--- src/rtl/uf_pkg.sv ---
// Shared definitions for the union-find request scheduler: engine op codes,
// scheduler FSM encoding and the default label width.
package uf_pkg;

  localparam int UF_ADDR_WIDTH = 8;

  localparam logic [1:0] UF_OP_FIND  = 2'b00;
  localparam logic [1:0] UF_OP_UNION = 2'b01;

  typedef enum logic [1:0] {
    S_IDLE  = 2'd0,
    S_ISSUE = 2'd1,
    S_WAIT  = 2'd2
  } uf_state_t;

endpackage

--- src/rtl/uf_sched_if.sv ---
// Request, result and engine-port signals of the union-find scheduler.
// The slave modport is the scheduler's view; master is the surrounding logic.
interface uf_sched_if import uf_pkg::*; #(
  parameter int ADDR_WIDTH = UF_ADDR_WIDTH
) ();

  logic                  uq_valid;
  logic                  uq_ready;
  logic [ADDR_WIDTH-1:0] uq_a;
  logic [ADDR_WIDTH-1:0] uq_b;

  logic                  fq_valid;
  logic                  fq_ready;
  logic [ADDR_WIDTH-1:0] fq_node;

  logic                  fr_valid;
  logic [ADDR_WIDTH-1:0] fr_root;

  logic                  uf_start;
  logic [1:0]            uf_op;
  logic [ADDR_WIDTH-1:0] uf_node1;
  logic [ADDR_WIDTH-1:0] uf_node2;
  logic [ADDR_WIDTH-1:0] uf_result;
  logic                  uf_done;

  modport slave (
    input  uq_valid, uq_a, uq_b, fq_valid, fq_node, uf_result, uf_done,
    output uq_ready, fq_ready, fr_valid, fr_root, uf_start, uf_op, uf_node1, uf_node2
  );

  modport master (
    output uq_valid, uq_a, uq_b, fq_valid, fq_node, uf_result, uf_done,
    input  uq_ready, fq_ready, fr_valid, fr_root, uf_start, uf_op, uf_node1, uf_node2
  );

endinterface

--- src/rtl/uf_req_fifo.sv ---
// Synchronous FIFO buffering union requests; a push into a full FIFO is
// accepted only when a pop happens in the same cycle.
module uf_req_fifo #(
  parameter int WIDTH = 16,
  parameter int DEPTH = 4
) (
  input  logic             clk,
  input  logic             rst_n,
  input  logic             push,
  input  logic [WIDTH-1:0] wdata,
  input  logic             pop,
  output logic [WIDTH-1:0] rdata,
  output logic             full,
  output logic             empty
);

  localparam int PW = $clog2(DEPTH);

  logic [WIDTH-1:0] mem_q [DEPTH];
  logic [WIDTH-1:0] mem_d [DEPTH];
  logic [PW-1:0]    wr_ptr_q, wr_ptr_d;
  logic [PW-1:0]    rd_ptr_q, rd_ptr_d;
  logic [PW:0]      count_q, count_d;
  logic             do_push, do_pop;

  assign full    = (count_q == (PW+1)'(DEPTH));
  assign empty   = (count_q == '0);
  assign rdata   = mem_q[rd_ptr_q];
  assign do_pop  = pop && !empty;
  assign do_push = push && (!full || do_pop);

  always_comb begin
    mem_d    = mem_q;
    wr_ptr_d = wr_ptr_q;
    rd_ptr_d = rd_ptr_q;
    count_d  = count_q;
    if (do_push) begin
      mem_d[wr_ptr_q] = wdata;
      wr_ptr_d        = wr_ptr_q + 1'b1;
    end
    if (do_pop) begin
      rd_ptr_d = rd_ptr_q + 1'b1;
    end
    if (do_push && !do_pop) begin
      count_d = count_q + 1'b1;
    end else if (!do_push && do_pop) begin
      count_d = count_q - 1'b1;
    end
  end

  always_ff @(posedge clk or negedge rst_n) begin
    if (!rst_n) begin
      mem_q    <= '{default: '0};
      wr_ptr_q <= '0;
      rd_ptr_q <= '0;
      count_q  <= '0;
    end else begin
      mem_q    <= mem_d;
      wr_ptr_q <= wr_ptr_d;
      rd_ptr_q <= rd_ptr_d;
      count_q  <= count_d;
    end
  end

endmodule

--- src/rtl/uf_sched.sv ---
// Serialises buffered unions and relabel finds onto the single union-find
// engine port; every accepted union is merged before a later find is issued.
//
// state   | meaning
// S_IDLE  | nothing in flight; pop a union or accept a find
// S_ISSUE | operands latched, uf_start pulsed this cycle
// S_WAIT  | operands held until the engine signals uf_done
module uf_sched import uf_pkg::*; #(
  parameter int ADDR_WIDTH = UF_ADDR_WIDTH,
  parameter int FIFO_DEPTH = 4,
  parameter int CNT_WIDTH  = 16
) (
  input  logic                 clk,
  input  logic                 reset_n,
  uf_sched_if.slave            bus,
  output logic                 idle,
  output logic [CNT_WIDTH-1:0] union_cnt,
  output logic [CNT_WIDTH-1:0] drop_cnt
);

  uf_state_t             state_q, state_d;
  logic [1:0]            op_q, op_d;
  logic [ADDR_WIDTH-1:0] node1_q, node1_d;
  logic [ADDR_WIDTH-1:0] node2_q, node2_d;
  logic                  fr_valid_q, fr_valid_d;
  logic [ADDR_WIDTH-1:0] fr_root_q, fr_root_d;
  logic                  rdy_q, rdy_d;
  logic [CNT_WIDTH-1:0]  union_cnt_q, union_cnt_d;
  logic [CNT_WIDTH-1:0]  drop_cnt_q, drop_cnt_d;

  logic                    fifo_push, fifo_pop, fifo_full, fifo_empty;
  logic [2*ADDR_WIDTH-1:0] fifo_rdata;
  logic                    u_accept, u_self;

  // rdy_q keeps both request channels closed until the first edge after reset
  assign bus.uq_ready = rdy_q && !fifo_full;
  assign u_self       = (bus.uq_a == bus.uq_b);
  assign u_accept     = bus.uq_valid && bus.uq_ready;
  assign fifo_push    = u_accept && !u_self;

  // A find may not slip past a real union offered in the same cycle
  assign bus.fq_ready = rdy_q && (state_q == S_IDLE) && fifo_empty
                        && !(bus.uq_valid && !u_self);

  uf_req_fifo #(
    .WIDTH (2*ADDR_WIDTH),
    .DEPTH (FIFO_DEPTH)
  ) u_fifo (
    .clk   (clk),
    .rst_n (reset_n),
    .push  (fifo_push),
    .wdata ({bus.uq_a, bus.uq_b}),
    .pop   (fifo_pop),
    .rdata (fifo_rdata),
    .full  (fifo_full),
    .empty (fifo_empty)
  );

  always_comb begin
    state_d     = state_q;
    op_d        = op_q;
    node1_d     = node1_q;
    node2_d     = node2_q;
    fr_valid_d  = 1'b0;
    fr_root_d   = fr_root_q;
    rdy_d       = 1'b1;
    union_cnt_d = union_cnt_q;
    drop_cnt_d  = drop_cnt_q;
    fifo_pop    = 1'b0;

    if (u_accept && u_self && (drop_cnt_q != '1)) begin
      drop_cnt_d = drop_cnt_q + 1'b1;
    end

    unique case (state_q)
      S_IDLE: begin
        if (!fifo_empty) begin
          fifo_pop = 1'b1;
          op_d     = UF_OP_UNION;
          node1_d  = fifo_rdata[2*ADDR_WIDTH-1:ADDR_WIDTH];
          node2_d  = fifo_rdata[ADDR_WIDTH-1:0];
          state_d  = S_ISSUE;
        end else if (bus.fq_valid && bus.fq_ready) begin
          op_d    = UF_OP_FIND;
          node1_d = bus.fq_node;
          node2_d = '0;
          state_d = S_ISSUE;
        end
      end
      S_ISSUE: begin
        state_d = S_WAIT;
      end
      S_WAIT: begin
        if (bus.uf_done) begin
          state_d = S_IDLE;
          if (op_q == UF_OP_FIND) begin
            fr_valid_d = 1'b1;
            fr_root_d  = bus.uf_result;
          end else if (union_cnt_q != '1) begin
            union_cnt_d = union_cnt_q + 1'b1;
          end
        end
      end
      default: begin
        state_d = S_IDLE;
      end
    endcase
  end

  always_ff @(posedge clk or negedge reset_n) begin
    if (!reset_n) begin
      state_q     <= S_IDLE;
      op_q        <= UF_OP_FIND;
      node1_q     <= '0;
      node2_q     <= '0;
      fr_valid_q  <= 1'b0;
      fr_root_q   <= '0;
      rdy_q       <= 1'b0;
      union_cnt_q <= '0;
      drop_cnt_q  <= '0;
    end else begin
      state_q     <= state_d;
      op_q        <= op_d;
      node1_q     <= node1_d;
      node2_q     <= node2_d;
      fr_valid_q  <= fr_valid_d;
      fr_root_q   <= fr_root_d;
      rdy_q       <= rdy_d;
      union_cnt_q <= union_cnt_d;
      drop_cnt_q  <= drop_cnt_d;
    end
  end

  assign bus.uf_start = (state_q == S_ISSUE);
  assign bus.uf_op    = op_q;
  assign bus.uf_node1 = node1_q;
  assign bus.uf_node2 = node2_q;
  assign bus.fr_valid = fr_valid_q;
  assign bus.fr_root  = fr_root_q;
  assign idle         = fifo_empty && (state_q == S_IDLE);
  assign union_cnt    = union_cnt_q;
  assign drop_cnt     = drop_cnt_q;

endmodule

--- src/flat_wrapper.sv ---
// flat-port wrapper written by rule: the top's interface ports become plain ports
module uf_sched_flat import uf_pkg::*;
#(
  parameter int ADDR_WIDTH = UF_ADDR_WIDTH,
  parameter int FIFO_DEPTH = 4,
  parameter int CNT_WIDTH  = 16
)
  (clk, reset_n, idle, union_cnt, drop_cnt, bus_uq_valid, bus_uq_a, bus_uq_b, bus_fq_valid, bus_fq_node, bus_uf_result, bus_uf_done, bus_uq_ready, bus_fq_ready, bus_fr_valid, bus_fr_root, bus_uf_start, bus_uf_op, bus_uf_node1, bus_uf_node2);
  uf_sched_if #(.ADDR_WIDTH(ADDR_WIDTH)) bus_i ();
  input  logic clk;
  input  logic reset_n;
  output logic idle;
  output logic [CNT_WIDTH-1:0] union_cnt;
  output logic [CNT_WIDTH-1:0] drop_cnt;
  input wire logic [$bits(bus_i.uq_valid)-1:0] bus_uq_valid;
  input wire logic [$bits(bus_i.uq_a)-1:0] bus_uq_a;
  input wire logic [$bits(bus_i.uq_b)-1:0] bus_uq_b;
  input wire logic [$bits(bus_i.fq_valid)-1:0] bus_fq_valid;
  input wire logic [$bits(bus_i.fq_node)-1:0] bus_fq_node;
  input wire logic [$bits(bus_i.uf_result)-1:0] bus_uf_result;
  input wire logic [$bits(bus_i.uf_done)-1:0] bus_uf_done;
  output wire logic [$bits(bus_i.uq_ready)-1:0] bus_uq_ready;
  output wire logic [$bits(bus_i.fq_ready)-1:0] bus_fq_ready;
  output wire logic [$bits(bus_i.fr_valid)-1:0] bus_fr_valid;
  output wire logic [$bits(bus_i.fr_root)-1:0] bus_fr_root;
  output wire logic [$bits(bus_i.uf_start)-1:0] bus_uf_start;
  output wire logic [$bits(bus_i.uf_op)-1:0] bus_uf_op;
  output wire logic [$bits(bus_i.uf_node1)-1:0] bus_uf_node1;
  output wire logic [$bits(bus_i.uf_node2)-1:0] bus_uf_node2;
  assign bus_i.uq_valid = bus_uq_valid;
  assign bus_i.uq_a = bus_uq_a;
  assign bus_i.uq_b = bus_uq_b;
  assign bus_i.fq_valid = bus_fq_valid;
  assign bus_i.fq_node = bus_fq_node;
  assign bus_i.uf_result = bus_uf_result;
  assign bus_i.uf_done = bus_uf_done;
  assign bus_uq_ready = bus_i.uq_ready;
  assign bus_fq_ready = bus_i.fq_ready;
  assign bus_fr_valid = bus_i.fr_valid;
  assign bus_fr_root = bus_i.fr_root;
  assign bus_uf_start = bus_i.uf_start;
  assign bus_uf_op = bus_i.uf_op;
  assign bus_uf_node1 = bus_i.uf_node1;
  assign bus_uf_node2 = bus_i.uf_node2;
  uf_sched #(.ADDR_WIDTH(ADDR_WIDTH), .FIFO_DEPTH(FIFO_DEPTH), .CNT_WIDTH(CNT_WIDTH)) u_core (.clk(clk), .reset_n(reset_n), .bus(bus_i), .idle(idle), .union_cnt(union_cnt), .drop_cnt(drop_cnt));
endmodule
--- config.mk ---
export PLATFORM = asap7
export DESIGN_NAME = uf_sched_flat
export DESIGN_NICKNAME = d
export VERILOG_FILES = /design/src/rtl/uf_pkg.sv /design/src/rtl/uf_sched_if.sv /design/src/rtl/uf_req_fifo.sv /design/src/rtl/uf_sched.sv /design/src/flat_wrapper.sv
export SDC_FILE = /design/constraint.sdc
export NUM_CORES = 1
export LEC_CHECK = 0
export BUFFER_PORTS_ARGS = -buffer_cell BUFx2_ASAP7_75t_R
export CAP_MARGIN = 20
export CORE_ASPECT_RATIO = 0.8
export CORE_MARGIN = 2
export CORE_UTILIZATION = 25
export CORNER = TC
export DETAILED_ROUTE_END_ITERATION = 6
export HOLD_SLACK_MARGIN = 15.0
export PLACE_DENSITY_LB_ADDON = 0.3
export SYNTH_ARGS = -nofsm -noshare
export SYNTH_HDL_FRONTEND = slang
export SYNTH_HIERARCHICAL = 1
export SYNTH_MINIMUM_KEEP_SIZE = 0
export SYNTH_SLANG_ARGS = --single-unit
--- constraint.sdc ---
# times in ps, capacitances in fF
create_clock -name clk -period 728 [get_ports clk]
set_clock_uncertainty 5 [all_clocks]
set_input_delay 36.4 -clock clk [delete_from_list [all_inputs] [get_ports clk]]
set_output_delay 36.4 -clock clk [all_outputs]
set_load 10 [all_outputs]
-- After elaboration in Yosys (flattened, before gate mapping)
Index checks and enable logic that the tools add are counted.
- bits of input ports: 37
- flip-flop bits (word level): 133
- output and inout port bits: 63
- equal/unequal tests: 9
- muxes and demuxes: 23
- reductions and logical operators: 31
- bitwise operators: 3
- magnitude comparators: 3
- add/sub/neg operators: 6
- operators by type and width (kind ; count):
    64-bit bitwise mux ; 1
    16-bit 2-to-1 mux ; 3
    16-bit by 1-bit adder with 16-bit output, second input constant ; 2
    16-bit binary-select mux with 2-bit select ; 1
    16-bit demux with 2-bit select ; 1
    8-bit 2-to-1 mux ; 4
    16-bit != test, second input constant ; 2
    1-bit logical AND ; 16
    2-bit 2-to-1 mux ; 5
    8-bit equality test ; 1
    3-bit greater-or-equal comparator, second input constant ; 2
    1-bit zero test ; 6
    3-bit 2-to-1 mux ; 2
    2-bit NOT with 3-bit output ; 2
    2-bit case mux with 3 select lines ; 1
    1-bit 2-to-1 mux ; 5
    2-bit by 1-bit adder with 2-bit output, second input constant ; 2
    2-bit zero test ; 2
    2-bit != test, second input constant ; 2
    2-bit AND reduction ; 2
    4-bit AND reduction ; 1
    3-bit by 1-bit adder with 3-bit output, second input constant ; 1
    3-bit equality test, second input constant ; 1
    3-bit zero test ; 1
    other kinds (9) ; 9

-- Longest topological paths before layout
Gate-level depths: netlist (run 1).
- depth in word-level cells: 10
- gate-level depth with buffers: 13

-- By module
Netlist (run 1), hierarchy kept.
- modules (own cells, without submodules) (module ; area each (um^2) ; times used ; cells an instance):
    uf_req_fifo ; 54.879 ; 1 ; 380
    uf_sched ; 49.062 ; 1 ; 340

-- Least setup slack after synthesis (run 1)
OpenSTA, ideal clock, no wires.
- kind: reg-to-reg
- from: reg u_core.u_fifo.count_q[0]
- to: reg u_core/u_fifo/mem_q[32] in the netlist's numbering
- period minus slack after synthesis: 473.4 ps
- arrival: 449.7 ps
- setup time: 18.7 ps
- cell stages (with the launch flop): 13
- setup slack: 254.6 ps
- cell sequence: DFFASRHQNx1 AND3x1 BUFx2 BUFx2 OR2x2 BUFx2 BUFx2 INVx1 NOR2x2 AOI211x1 NAND2x2 BUFx6f AO21x2
- longest elaborated chain between the ends: 6
- elaborated cells between the ends (all ways): 12
- ends and longest elaborated chain (item ; line ; RTL):
    start: declaration ; uf_req_fifo.sv:23 ; logic [PW:0] count_q, count_d;
    start signal: assignment ; uf_req_fifo.sv:61 ; count_q <= count_d;
    3-bit zero test ; uf_req_fifo.sv:27 ; assign empty = (count_q == '0);
    via u_core.fifo_empty ; uf_sched.sv:31 ; logic fifo_push, fifo_pop, fifo_full, fifo_empty;
    1-bit 2-to-1 mux ; uf_sched.sv:77 ; if (!fifo_empty) begin
    1-bit 2-to-1 mux ; uf_sched.sv:75 ; unique case (state_q)
    via u_core.fifo_pop ; uf_sched.sv:31 ;
    1-bit logical AND ; uf_req_fifo.sv:29 ; assign do_pop = pop && !empty;
    1-bit logical OR ; uf_req_fifo.sv:30 ; assign do_push = push && (!full || do_pop);
    1-bit logical AND ; uf_req_fifo.sv:30 ;
    end signal: assignment ; uf_req_fifo.sv:58 ; mem_q <= mem_d;
    end: declaration ; uf_req_fifo.sv:19 ; logic [WIDTH-1:0] mem_q [DEPTH];
The timed path passes the listed nets, and every way through them passes these cells.
A chain may end at the register's enable or synchronous reset.

-- Final worst setup path (run 1)
- from: reg u_core.u_fifo.count_q[1]
- to: reg u_core/u_fifo/mem_q[37] in the netlist's numbering
The elaborated chain is that of the path after synthesis.

==> results.ini, run 1 <==
[outcome]
status=finished, final reports clean

[clock_network]
cts_resized=0
cts.sinks=132
htreeDepth=4
clk_path_buf_depth=2
cts_tree=done
numCtsBuffers=17
insertion_delay_ps=80
clk_pin_slew_worst_paths_ps=12
postCtsSetupBuffers=0
cts_root_buffer=BUFx8

[final_layout]
fin_util=0.323
final_nets=1049
drive_gt1_frac=0.383
num_antenna_cells=0
stdcell_count=1157
n_fill_cell=1914
mostFrequentLayoutCell=BUFx2
layout_common_cells=BUFx2, TIEHIx1, DFFASRHQNx1
area_delta_synth_final_pct=25.8

[worst_setup_path]
crit_fanout=35
cp-start-kind=flop
rr_startpoint=u_core/u_fifo/count_q[1]
cp_data_arrival_time_ps=678
r2r_end=u_core/u_fifo/mem_q[37]
r2r_slack_ps=103
path_class=reg -> reg
critPathCaptureType=flop
ff2ff_path_depth=7
crit_start=u_core/u_fifo/count_q[1]
required_ps=781
worstSetupEndpoint=u_core/u_fifo/mem_q[37]

[die]
die-area_um2=596
coreArea_um2=405
ios=100
die_w_um=26.8
die_h_um=22.2
initial_core_util=0.257
rows=66

[detailed_routing]
dr.pass1.iters=4
num_vias=7615
wl_um=2560
drc=0
detail-route-antenna-nets=0
drt-initial-drc-count=221
wire_per_inst_um=2.21
viasPerCell=6.58

[power_and_ir_drop]
ir_worst_vdd_mv=2.00
total_power_w=0.00126
power.density_nw_per_um2=9650
p_leak_nw=92.6

[sta]
slew_violations=0
setup_violations=0
max_freq_mhz=1600
finalCritPeriodShare=0.859
slew_headroom=0.295
rsz0062_at_grt=no
worst_slew_pin_slew_ps=226
finalHoldViolations=0
tns_ps=0
fin_crit_ps=625
holdWs_ps=16.2

[logic_synthesis]
syn_avg_cell_area_um2=0.144
ys_seq_area_frac=0.481
synth_top_cell_by_area=DFFASRHQNx1
synth_top_cell_area_share=0.481
ys_ff_latch=132
netlist_instances=720
netlist_top_cells_area=DFFASRHQNx1, NAND2x1, OA21x2
netlist_area_um2=104
ys_types=36
yosys_warnings=34

[worst_hold_path]
min_path_type=in -> async

[run]
cap_viol_max_count=0

[global_routing]
grt_pass1_vias=6802
grtUsageTotal=0.0517
grt_max_degree=97
overflow=0
grt_pass1_wl_um=3920

[placed_design]
globalplace.congestion=0.525
numPortBuffers=98
dp_hpwl_um=1740
dp_cells=1044

report_power, final:
part / internal, W / total [W] / switching, W
Clock: 0.000181 / 0.000287 / 0.000106
Sequential: 0.000322 / 0.000381 / 0.0000594
Combinational: 0.000257 / 0.000593 / 0.000336
Total: 0.000759 / 0.00126 / 0.000502
per-layer routing:
layer	global-route usage	vias up	routed length, µm
M1	-	2857	-
M2	0.131	4290	1160
M3	0.0875	407	1100
M4	0.0216	61	221
M5	0.0149	0	76
M6	0	0	0
M7	0	-	0
worst min-delay path by stage:
stage | cells past startpoint | end | from
5_1_grt | 4 | u_core/u_fifo/mem_q[33] | bus_uq_b[1]
2_1_floorplan | 0 | u_core/bus.fr_root[0] | reset_n
6_report | 4 | u_core/bus.uf_node1[5] | reset_n
3_3_place_gp | 1 | u_core/drop_cnt[5] | reset_n
3_5_place_dp | 1 | u_core/drop_cnt[5] | reset_n
4_1_cts | 4 | u_core/u_fifo/mem_q[5] | bus_uq_b[5]
cells in the mapped netlist (all sizes together):
| library cell | instances |
|---|---|
| AND2 | 26 |
| AND3 | 24 |
| AND4 | 12 |
| AND5 | 1 |
| AO21 | 46 |
| AO211 | 2 |
| AO32 | 9 |
| AOI21 | 11 |
| AOI211 | 9 |
| BUF | 42 |
| DFFASRHQN | 132 |
| INV | 103 |
| NAND2 | 82 |
| NAND3 | 1 |
| NOR2 | 10 |
| OA21 | 68 |
| OA211 | 25 |
| OAI21 | 7 |
| OR2 | 6 |
| OR3 | 35 |
| OR4 | 24 |
| OR5 | 6 |
| TIEHI | 2 |
| TIELO | 1 |
| XNOR2 | 34 |
| XOR2 | 2 |
metrics by stage:
stage	setup WS [ps]	cell area, µm²
CTS	108	131
floorplan	255	110
finish	103	131
global placement	122	118
detailed placement	115	118
global route	81.6	131
sequential cells by signal, indices dropped and copies added, names as in the netlist:
register                count
u_core/bus.uf_node1         8
u_core/u_fifo/count_q       3
u_core/bus.fr_root          8
u_core/bus.uf_node2         8
u_core/union_cnt           16
u_core/rdy_q                1
u_core/u_fifo/mem_q        64
u_core/bus.fr_valid         1
u_core/state_q              2
u_core/bus.uf_op            1
u_core/u_fifo/wr_ptr_q      2
u_core/u_fifo/rd_ptr_q      2
u_core/drop_cnt            16
timing repair:
item | 4_1_cts | 5_1_grt
endpoints found under the setup margin | 0 | 0
endpoints found under the hold margin | 117 | 0
hold buffers | 81 | 0
critical path, cell delays in order, from the launching register on:
cell and delay, ps:
DFFASRHQNx1 93, AND3x1 71, OR2x2 91, INVx1 64, NOR2x2 31, AOI211x1 110
NAND2x2 90, AO21x2 38
logic make-up after synthesis:
kind of cell    count (synthesis)  synth area share
simple gates                  227             0.201
flops                         132             0.481
other cells                     3           0.00126
compound gates                177             0.185
buf+inv                       145            0.0755
xor+xnor                       36            0.0555
layout make-up:
class	instances	area (µm²)	area share
flip-flops and latches	132	50.0	0.383
multi-input cells	440	45.9	0.351
repair buffers	184	13.6	0.104
clock buffers	21	6.04	0.0462
tie cells	134	5.86	0.0448
inverters	103	4.52	0.0346
well taps	132	3.85	0.0294
clock inverters	11	0.904	0.00692
Power figures use the tool's default switching activity.
==> run 2, diff against run 1 <==
- CTS_BUF_LIST: unset -> BUFx2_ASAP7_75t_R BUFx4_ASAP7_75t_R BUFx8_ASAP7_75t_R
==> run 2 against run 1 <==
Net effect:
- routed wire length shrank 2.3%
- fmax about the same
- non-clock buffer count decreased by 27
- first-iteration DRC count decreased by 11%
- core utilization down 1.1 points
- via count fell by 0.96%
- count of clock-buffer cells in the layout down 1
==> results.ini, run 2 (synthesis results as in run 1) <==
[run]
cap_viol_max_count=0  ; unchanged

[worst_setup_path]
r2r_end=u_core/u_fifo/mem_q[32]
cp-start-kind=flop
path_class=reg -> reg
ff2ff_path_depth=7  ; unchanged
cp_data_arrival_time_ps=664  ; -13 ps
required_ps=768  ; -13 ps
rr_startpoint=u_core/u_fifo/count_q[1]
r2r_slack_ps=103  ; about the same
critPathCaptureType=flop
crit_fanout=35  ; unchanged

[detailed_routing]
drt-initial-drc-count=197  ; -11%
dr.pass1.iters=4  ; unchanged
drc=0  ; unchanged
wire_per_inst_um=2.21  ; about the same
num_vias=7542  ; -0.96%
detail-route-antenna-nets=0  ; unchanged
viasPerCell=6.67  ; +1.4%
wl_um=2500  ; -2.3%

[placed_design]
pre_cts_slack_ps=115  ; unchanged
dp_hpwl_um=1740  ; unchanged
numPortBuffers=98  ; unchanged
globalplace.congestion=0.525  ; unchanged

[sta]
slew_headroom=0.260  ; -0.0350
rsz0062_at_grt=no
finalCritPeriodShare=0.858  ; about the same
max_freq_mhz=1600  ; about the same
tns_ps=0  ; unchanged
fin_crit_ps=625  ; -0.575 ps
slew_violations=0  ; unchanged
finalHoldViolations=0  ; unchanged
setup_violations=0  ; unchanged
setup_slack_ps=103  ; +0.575 ps
worst_slew_pin_slew_ps=237  ; +11.2 ps

[worst_hold_path]
min_path_type=in -> async

[power_and_ir_drop]
p_leak_nw=86.0  ; -7.1%
power.density_nw_per_um2=9070  ; -6.1%
ir_worst_vdd_mv=2.20  ; +9.8%

[final_layout]
final_nets=1022  ; -2.6%
mostFrequentLayoutCell=BUFx2
n_fill_cell=1903  ; -0.57%
area_delta_synth_final_pct=21.5
largest_reg_flops=64  ; unchanged
num_antenna_cells=0  ; unchanged
drive_gt1_frac=0.367  ; -0.0167
layout_common_cells=BUFx2, TIEHIx1, DFFASRHQNx1
regMostFlops=u_core/u_fifo/mem_q

[clock_network]
postCtsSetupBuffers=0  ; unchanged
insertion_delay_ps=64  ; -16 ps
cts_root_buffer=BUFx8
numCtsBuffers=17  ; unchanged
cts_tree=done
htreeDepth=4  ; unchanged
clk_pin_slew_worst_paths_ps=17  ; +4 ps
cts.sinks=132  ; unchanged
clk_path_buf_depth=2  ; unchanged

[global_routing]
grtUsageTotal=0.0506  ; -0.00111
overflow=0  ; unchanged
grt_max_degree=97  ; unchanged
grt_pass1_wl_um=3840  ; -2.0%
grt_pass1_vias=6687  ; -1.7%

[die]
die-area_um2=596  ; unchanged
ios=100  ; unchanged
coreArea_um2=405  ; unchanged
initial_core_util=0.257  ; unchanged
die_w_um=26.8  ; unchanged
rows=66  ; unchanged
die_h_um=22.2  ; unchanged

[outcome]
status=finished, final reports clean

[run 2: cell types whose count changed in the layout (fill, tap and decap cells not counted), sizes merged]
cell	delta
BUF	-28
INV	+1
[run 2: per-layer routing]
metal  track usage  share of wire  up-vias  wire length [µm]
M6               0              0        0                 0
M1               -              -     2803                 -
M3          0.0853           0.43      423              1070
M2           0.128           0.45     4261              1130
M4          0.0223          0.090       55               224
M7               0              0        -                 0
M5          0.0145          0.030        0                76
[run 2: critical path, stage by stage (launching register included)]
cell         delay, ps
DFFASRHQNx1         94
AND3x1              71
OR2x2               91
INVx1               64
NOR2x2              31
AOI211x1           110
NAND2x2             90
AO21x2              39
[run 2: per-stage QoR]
| step | hold slack [ps] | total power [W] | instances | instance area [µm²] | util |
|---|---|---|---|---|---|
| 3_5_place_dp | 52.5 | 0.000956 | 1044 | 118 | 0.291 |
| 5_1_grt | 16.2 | 0.00119 | 1130 | 126 | 0.312 |
| 3_3_place_gp | 52.2 | 0.000955 | 1044 | 118 | 0.291 |
| 2_1_floorplan | 10.2 | 0.000872 | 851 | 110 | - |
| 4_1_cts | 15.6 | 0.00115 | 1128 | 126 | 0.311 |
| 6_report | 10.5 | 0.00114 | 1130 | 126 | 0.312 |
[run 2: power by group]
group / total, W / leakage, nW / switching (W) / internal [W]
Clock: 0.000190 / 5.85 / 0.0000905 / 0.0000996
Combinational: 0.000575 / 56.8 / 0.000332 / 0.000243
Sequential: 0.000380 / 23.4 / 0.0000592 / 0.000321
[run 2: timing repair]
item | CTS | global route
endpoints found under the setup margin | 0 | 0
endpoints found under the hold margin | 100 | 2
hold buffers | 52 | 2
resized for setup | 0 | 0
[run 2: final cells by class]
cell class | instances | area [µm²] | area share
Inverter | 103 | 4.52 | 0.0358
Clock inverter | 12 | 0.962 | 0.00762
Clock buffer | 20 | 3.50 | 0.0277
Tap cell | 132 | 3.85 | 0.0305
Multi-Input combinational cell | 440 | 45.9 | 0.364
Tie cell | 134 | 5.86 | 0.0464
Timing Repair Buffer | 157 | 11.6 | 0.0919
Sequential cell | 132 | 50.0 | 0.396
[run 2: worst max path at each step]
| stage | depth (start not counted) | slack (ps) | startpoint | to |
|---|---|---|---|---|
| 5_1_grt | 7 | 81 | u_core/u_fifo/count_q[1] | u_core/u_fifo/mem_q[46] |
| 3_5_place_dp | 7 | 115 | u_core/u_fifo/count_q[1] | u_core/u_fifo/mem_q[32] |
| 4_1_cts | 7 | 109 | u_core/u_fifo/count_q[1] | u_core/u_fifo/mem_q[33] |
| 6_report | 7 | 103 | u_core/u_fifo/count_q[1] | u_core/u_fifo/mem_q[32] |
| 3_3_place_gp | 7 | 122 | u_core/u_fifo/count_q[1] | u_core/u_fifo/mem_q[46] |
| 2_1_floorplan | 12 | 255 | u_core/u_fifo/count_q[0] | u_core/u_fifo/mem_q[32] |
==> run 3, diff against run 2 <==
- CORE_UTILIZATION: 25 -> 60
- SYNTH_HIERARCHICAL: 1 -> unset
- SYNTH_MINIMUM_KEEP_SIZE: 0 -> unset
==> run 3 against run 2 <==
Net effect:
- cell count down 4.2%
- core utilization up 45 points
- clock power down 10%
- worst setup slack better by 220 ps
- non-clock buffer count up 21
- hold slack better by 8.2 ps
- critical path type is now reg -> out
- power up 0.37%
- die area down 51%
- largest power group unchanged
- critical path depth down 2
- global-route usage up 4.0 points
- combinational power down 0.9%
- fmax up 55%
==> results.ini, run 3 <==
[detailed_routing]
wl_um=2190  ; -12%
drt-initial-drc-count=237  ; +20%
wire_per_inst_um=2.03  ; -8.4%
viasPerCell=6.87  ; +2.9%
drc=0  ; unchanged
detail-route-antenna-nets=0  ; unchanged
dr.pass1.iters=4  ; unchanged
num_vias=7434  ; -1.4%

[global_routing]
grt_max_degree=133  ; +37%
grt_util_m2=0.220  ; +0.0923
grt_pass1_wl_um=3480  ; -9.2%
overflow=0  ; unchanged
gr-usage-m3=0.168  ; +0.0823
grt_most_used_layer=M2
grtUsageTotal=0.0906  ; +0.0400
m4_usage=0.0335  ; +0.0111
grt_pass1_vias=6724  ; +0.55%

[final_layout]
area_delta_synth_final_pct=22.4
mostFrequentLayoutCell=BUFx2
drive_gt1_frac=0.399  ; +0.0321
multiInputGateArea_um2=44.5  ; -3.2%
final_nets=1023  ; +0.098%
largest_reg_flops=64  ; unchanged
n_fill_cell=752  ; -60%
seq_area_um2=50.0  ; unchanged
num_antenna_cells=0  ; unchanged
regMostFlops=u_core.u_fifo.mem_q
final_area_um2=125  ; -1.2%
layout_common_cells=BUFx2, TIEHIx1, DFFASRHQNx1

[logic_synthesis]
synth_top_cell_by_area=DFFASRHQNx1
ys_ff_latch=132  ; unchanged
netlist_top_cells_area=DFFASRHQNx1, NAND2x1, OA21x2
yosysMostFrequentCell=DFFASRHQNx1
synth_common_cells=DFFASRHQNx1, NAND2x1, INVx1
ys.flop_type=DFFASRHQNx1
synth_top_cell_area_share=0.491  ; +0.00950
synth-async-reset-ratio=1.00  ; unchanged
netlist_instances=693  ; -3.8%
netlist_area_um2=102  ; -1.9%
syn_avg_cell_area_um2=0.147  ; +1.9%
ys_seq_area_frac=0.491  ; +0.00950
ys_types=30  ; -17%
yosys_warnings=1  ; -97%

[die]
die_h_um=15.7  ; -30%
ios=100  ; unchanged
rows=42  ; -36%
initial_core_util=0.621  ; +0.365
coreArea_um2=164  ; -59%
die_w_um=18.6  ; -31%
die-area_um2=291  ; -51%

[placed_design]
pre_cts_slack_ps=386  ; +272 ps
dp_hpwl_um=1530  ; -12%
placed_area_um2=115  ; -2.7%
globalplace.congestion=0.573  ; +9.3%
numPortBuffers=98  ; unchanged

[worst_setup_path]
worst_path_largest_cell_delay_ps=91  ; -19 ps
r2r_slack_ps=379  ; +275 ps
cp_cell_sequence=AND3x1 > AND4x1 > INVx1 > NOR2x1 > BUFx2
critPathCaptureType=primary output
crit_fanout=13  ; -63%
cp-start-kind=flop
crit_start=u_core.u_fifo.count_q[0]
slowest_stage=DFFASRHQNx1
r2r_end=u_core.bus.uf_node2[5]
ff2ff_path_depth=5  ; -2
cp_data_arrival_time_ps=362  ; -303 ps
path_class=reg -> out
rr_startpoint=u_core.u_fifo.count_q[0]
required_ps=687  ; -81 ps

[outcome]
status=finished, final reports clean

[clock_network]
clk_pin_slew_worst_paths_ps=16  ; about the same
insertion_delay_ps=79  ; +15 ps
cts_tree=done
cts.sinks=132  ; unchanged
cts_root_buffer=BUFx4
clk_path_buf_depth=2  ; unchanged
htreeDepth=4  ; unchanged
numCtsBuffers=17  ; unchanged

[sta]
finalCritPeriodShare=0.554  ; -0.304
rsz0062_at_grt=no
finalHoldViolations=0  ; unchanged
tns_ps=0  ; unchanged
slew_headroom=0.354  ; +0.0938
setup_violations=0  ; unchanged
worst_slew_pin_slew_ps=207  ; -30.0 ps
max_freq_mhz=2480  ; +55%
fin_crit_ps=403  ; -222 ps
slew_violations=0  ; unchanged
setup_slack_ps=325  ; +222 ps

[power_and_ir_drop]
total_power_w=0.00115  ; +0.37%
power.density_nw_per_um2=9210  ; +1.6%
ir_worst_vdd_mv=5.45  ; +150%
p_leak_nw=87.3  ; +1.5%

[worst_hold_path]
min_path_type=in -> reg
hold_path_end=u_core.u_fifo.mem_q[46]
whs_path_depth=4
min_from=bus_uq_a[6]

[run]
cap_viol_max_count=0  ; unchanged

## run 3: cell count changes in the layout (fill, tap and decap cells not counted), sizes merged, moves of 10 or more
cell	change
AND2	-13
AND3	-10
AO21	-25
BUF	+22
NAND2	+24
OA21	+14
OA211	+26
OR3	-11
OR4	-11
## run 3: logic make-up after synthesis
group           synth area share
xor+xnor                  0.0647
compound gates             0.187
other cells             0.000858
simple gates               0.185
buf+inv                   0.0719
flops                      0.491
## run 3: area by class of cell
| class | count | share of cell area |
|---|---|---|
| clock buffer | 21 | 0.0264 |
| clock inverter | 10 | 0.00573 |
| inverter | 103 | 0.0361 |
| multi-input combinational | 420 | 0.356 |
| sequential | 132 | 0.401 |
| tap | 84 | 0.0196 |
| tie | 134 | 0.0470 |
| timing repair buffer | 178 | 0.108 |
## run 3: routing by layer
layer	vias to the layer above	part of all wire	wire length [µm]
M4	80	0.14	309
M6	0	0	0
M1	2722	-	-
M5	0	0.033	73
M7	-	0	0
M3	609	0.46	1010
M2	4023	0.36	800
## run 3: what timing repair did
action | 4_1_cts | 5_1_grt
setup buffers | 0 | 0
hold endpoints to repair | 214 | 38
resized for setup | 0 | 0
hold buffers | 75 | 2
## run 3: report_power, final
group,switching [W],internal [W]
Clock,0.0000812,0.0000896
Sequential,0.0000721,0.000336
Combinational,0.000304,0.000266
## run 3: how the worst max path moves through the flow
stage	endpoint	slack [ps]	cells past startpoint
after floorplan	u_core.union_cnt[5]	419	6
after global placement	u_core.union_cnt[9]	390	5
after detailed placement	u_core.union_cnt[9]	386	5
after CTS	bus_fq_ready	326	5
after global routing	bus_fq_ready	313	5
final	bus_fq_ready	325	5
## run 3: through the flow
step | cells | hold slack (ps) | utilization
2_1_floorplan | 825 | 10.2 | -
3_3_place_gp | 973 | 56.7 | 0.699
3_5_place_dp | 973 | 56.5 | 0.699
4_1_cts | 1079 | 15.2 | 0.757
5_1_grt | 1082 | 15.4 | 0.760
6_report | 1082 | 18.6 | 0.760
## run 3: critical path, delay by kind of cell (launching register included)
kind | cells | cell delay (ps)
AND/OR/NAND/NOR | 3 | 135
buffers and inverters | 2 | 52
flip-flops | 1 | 91
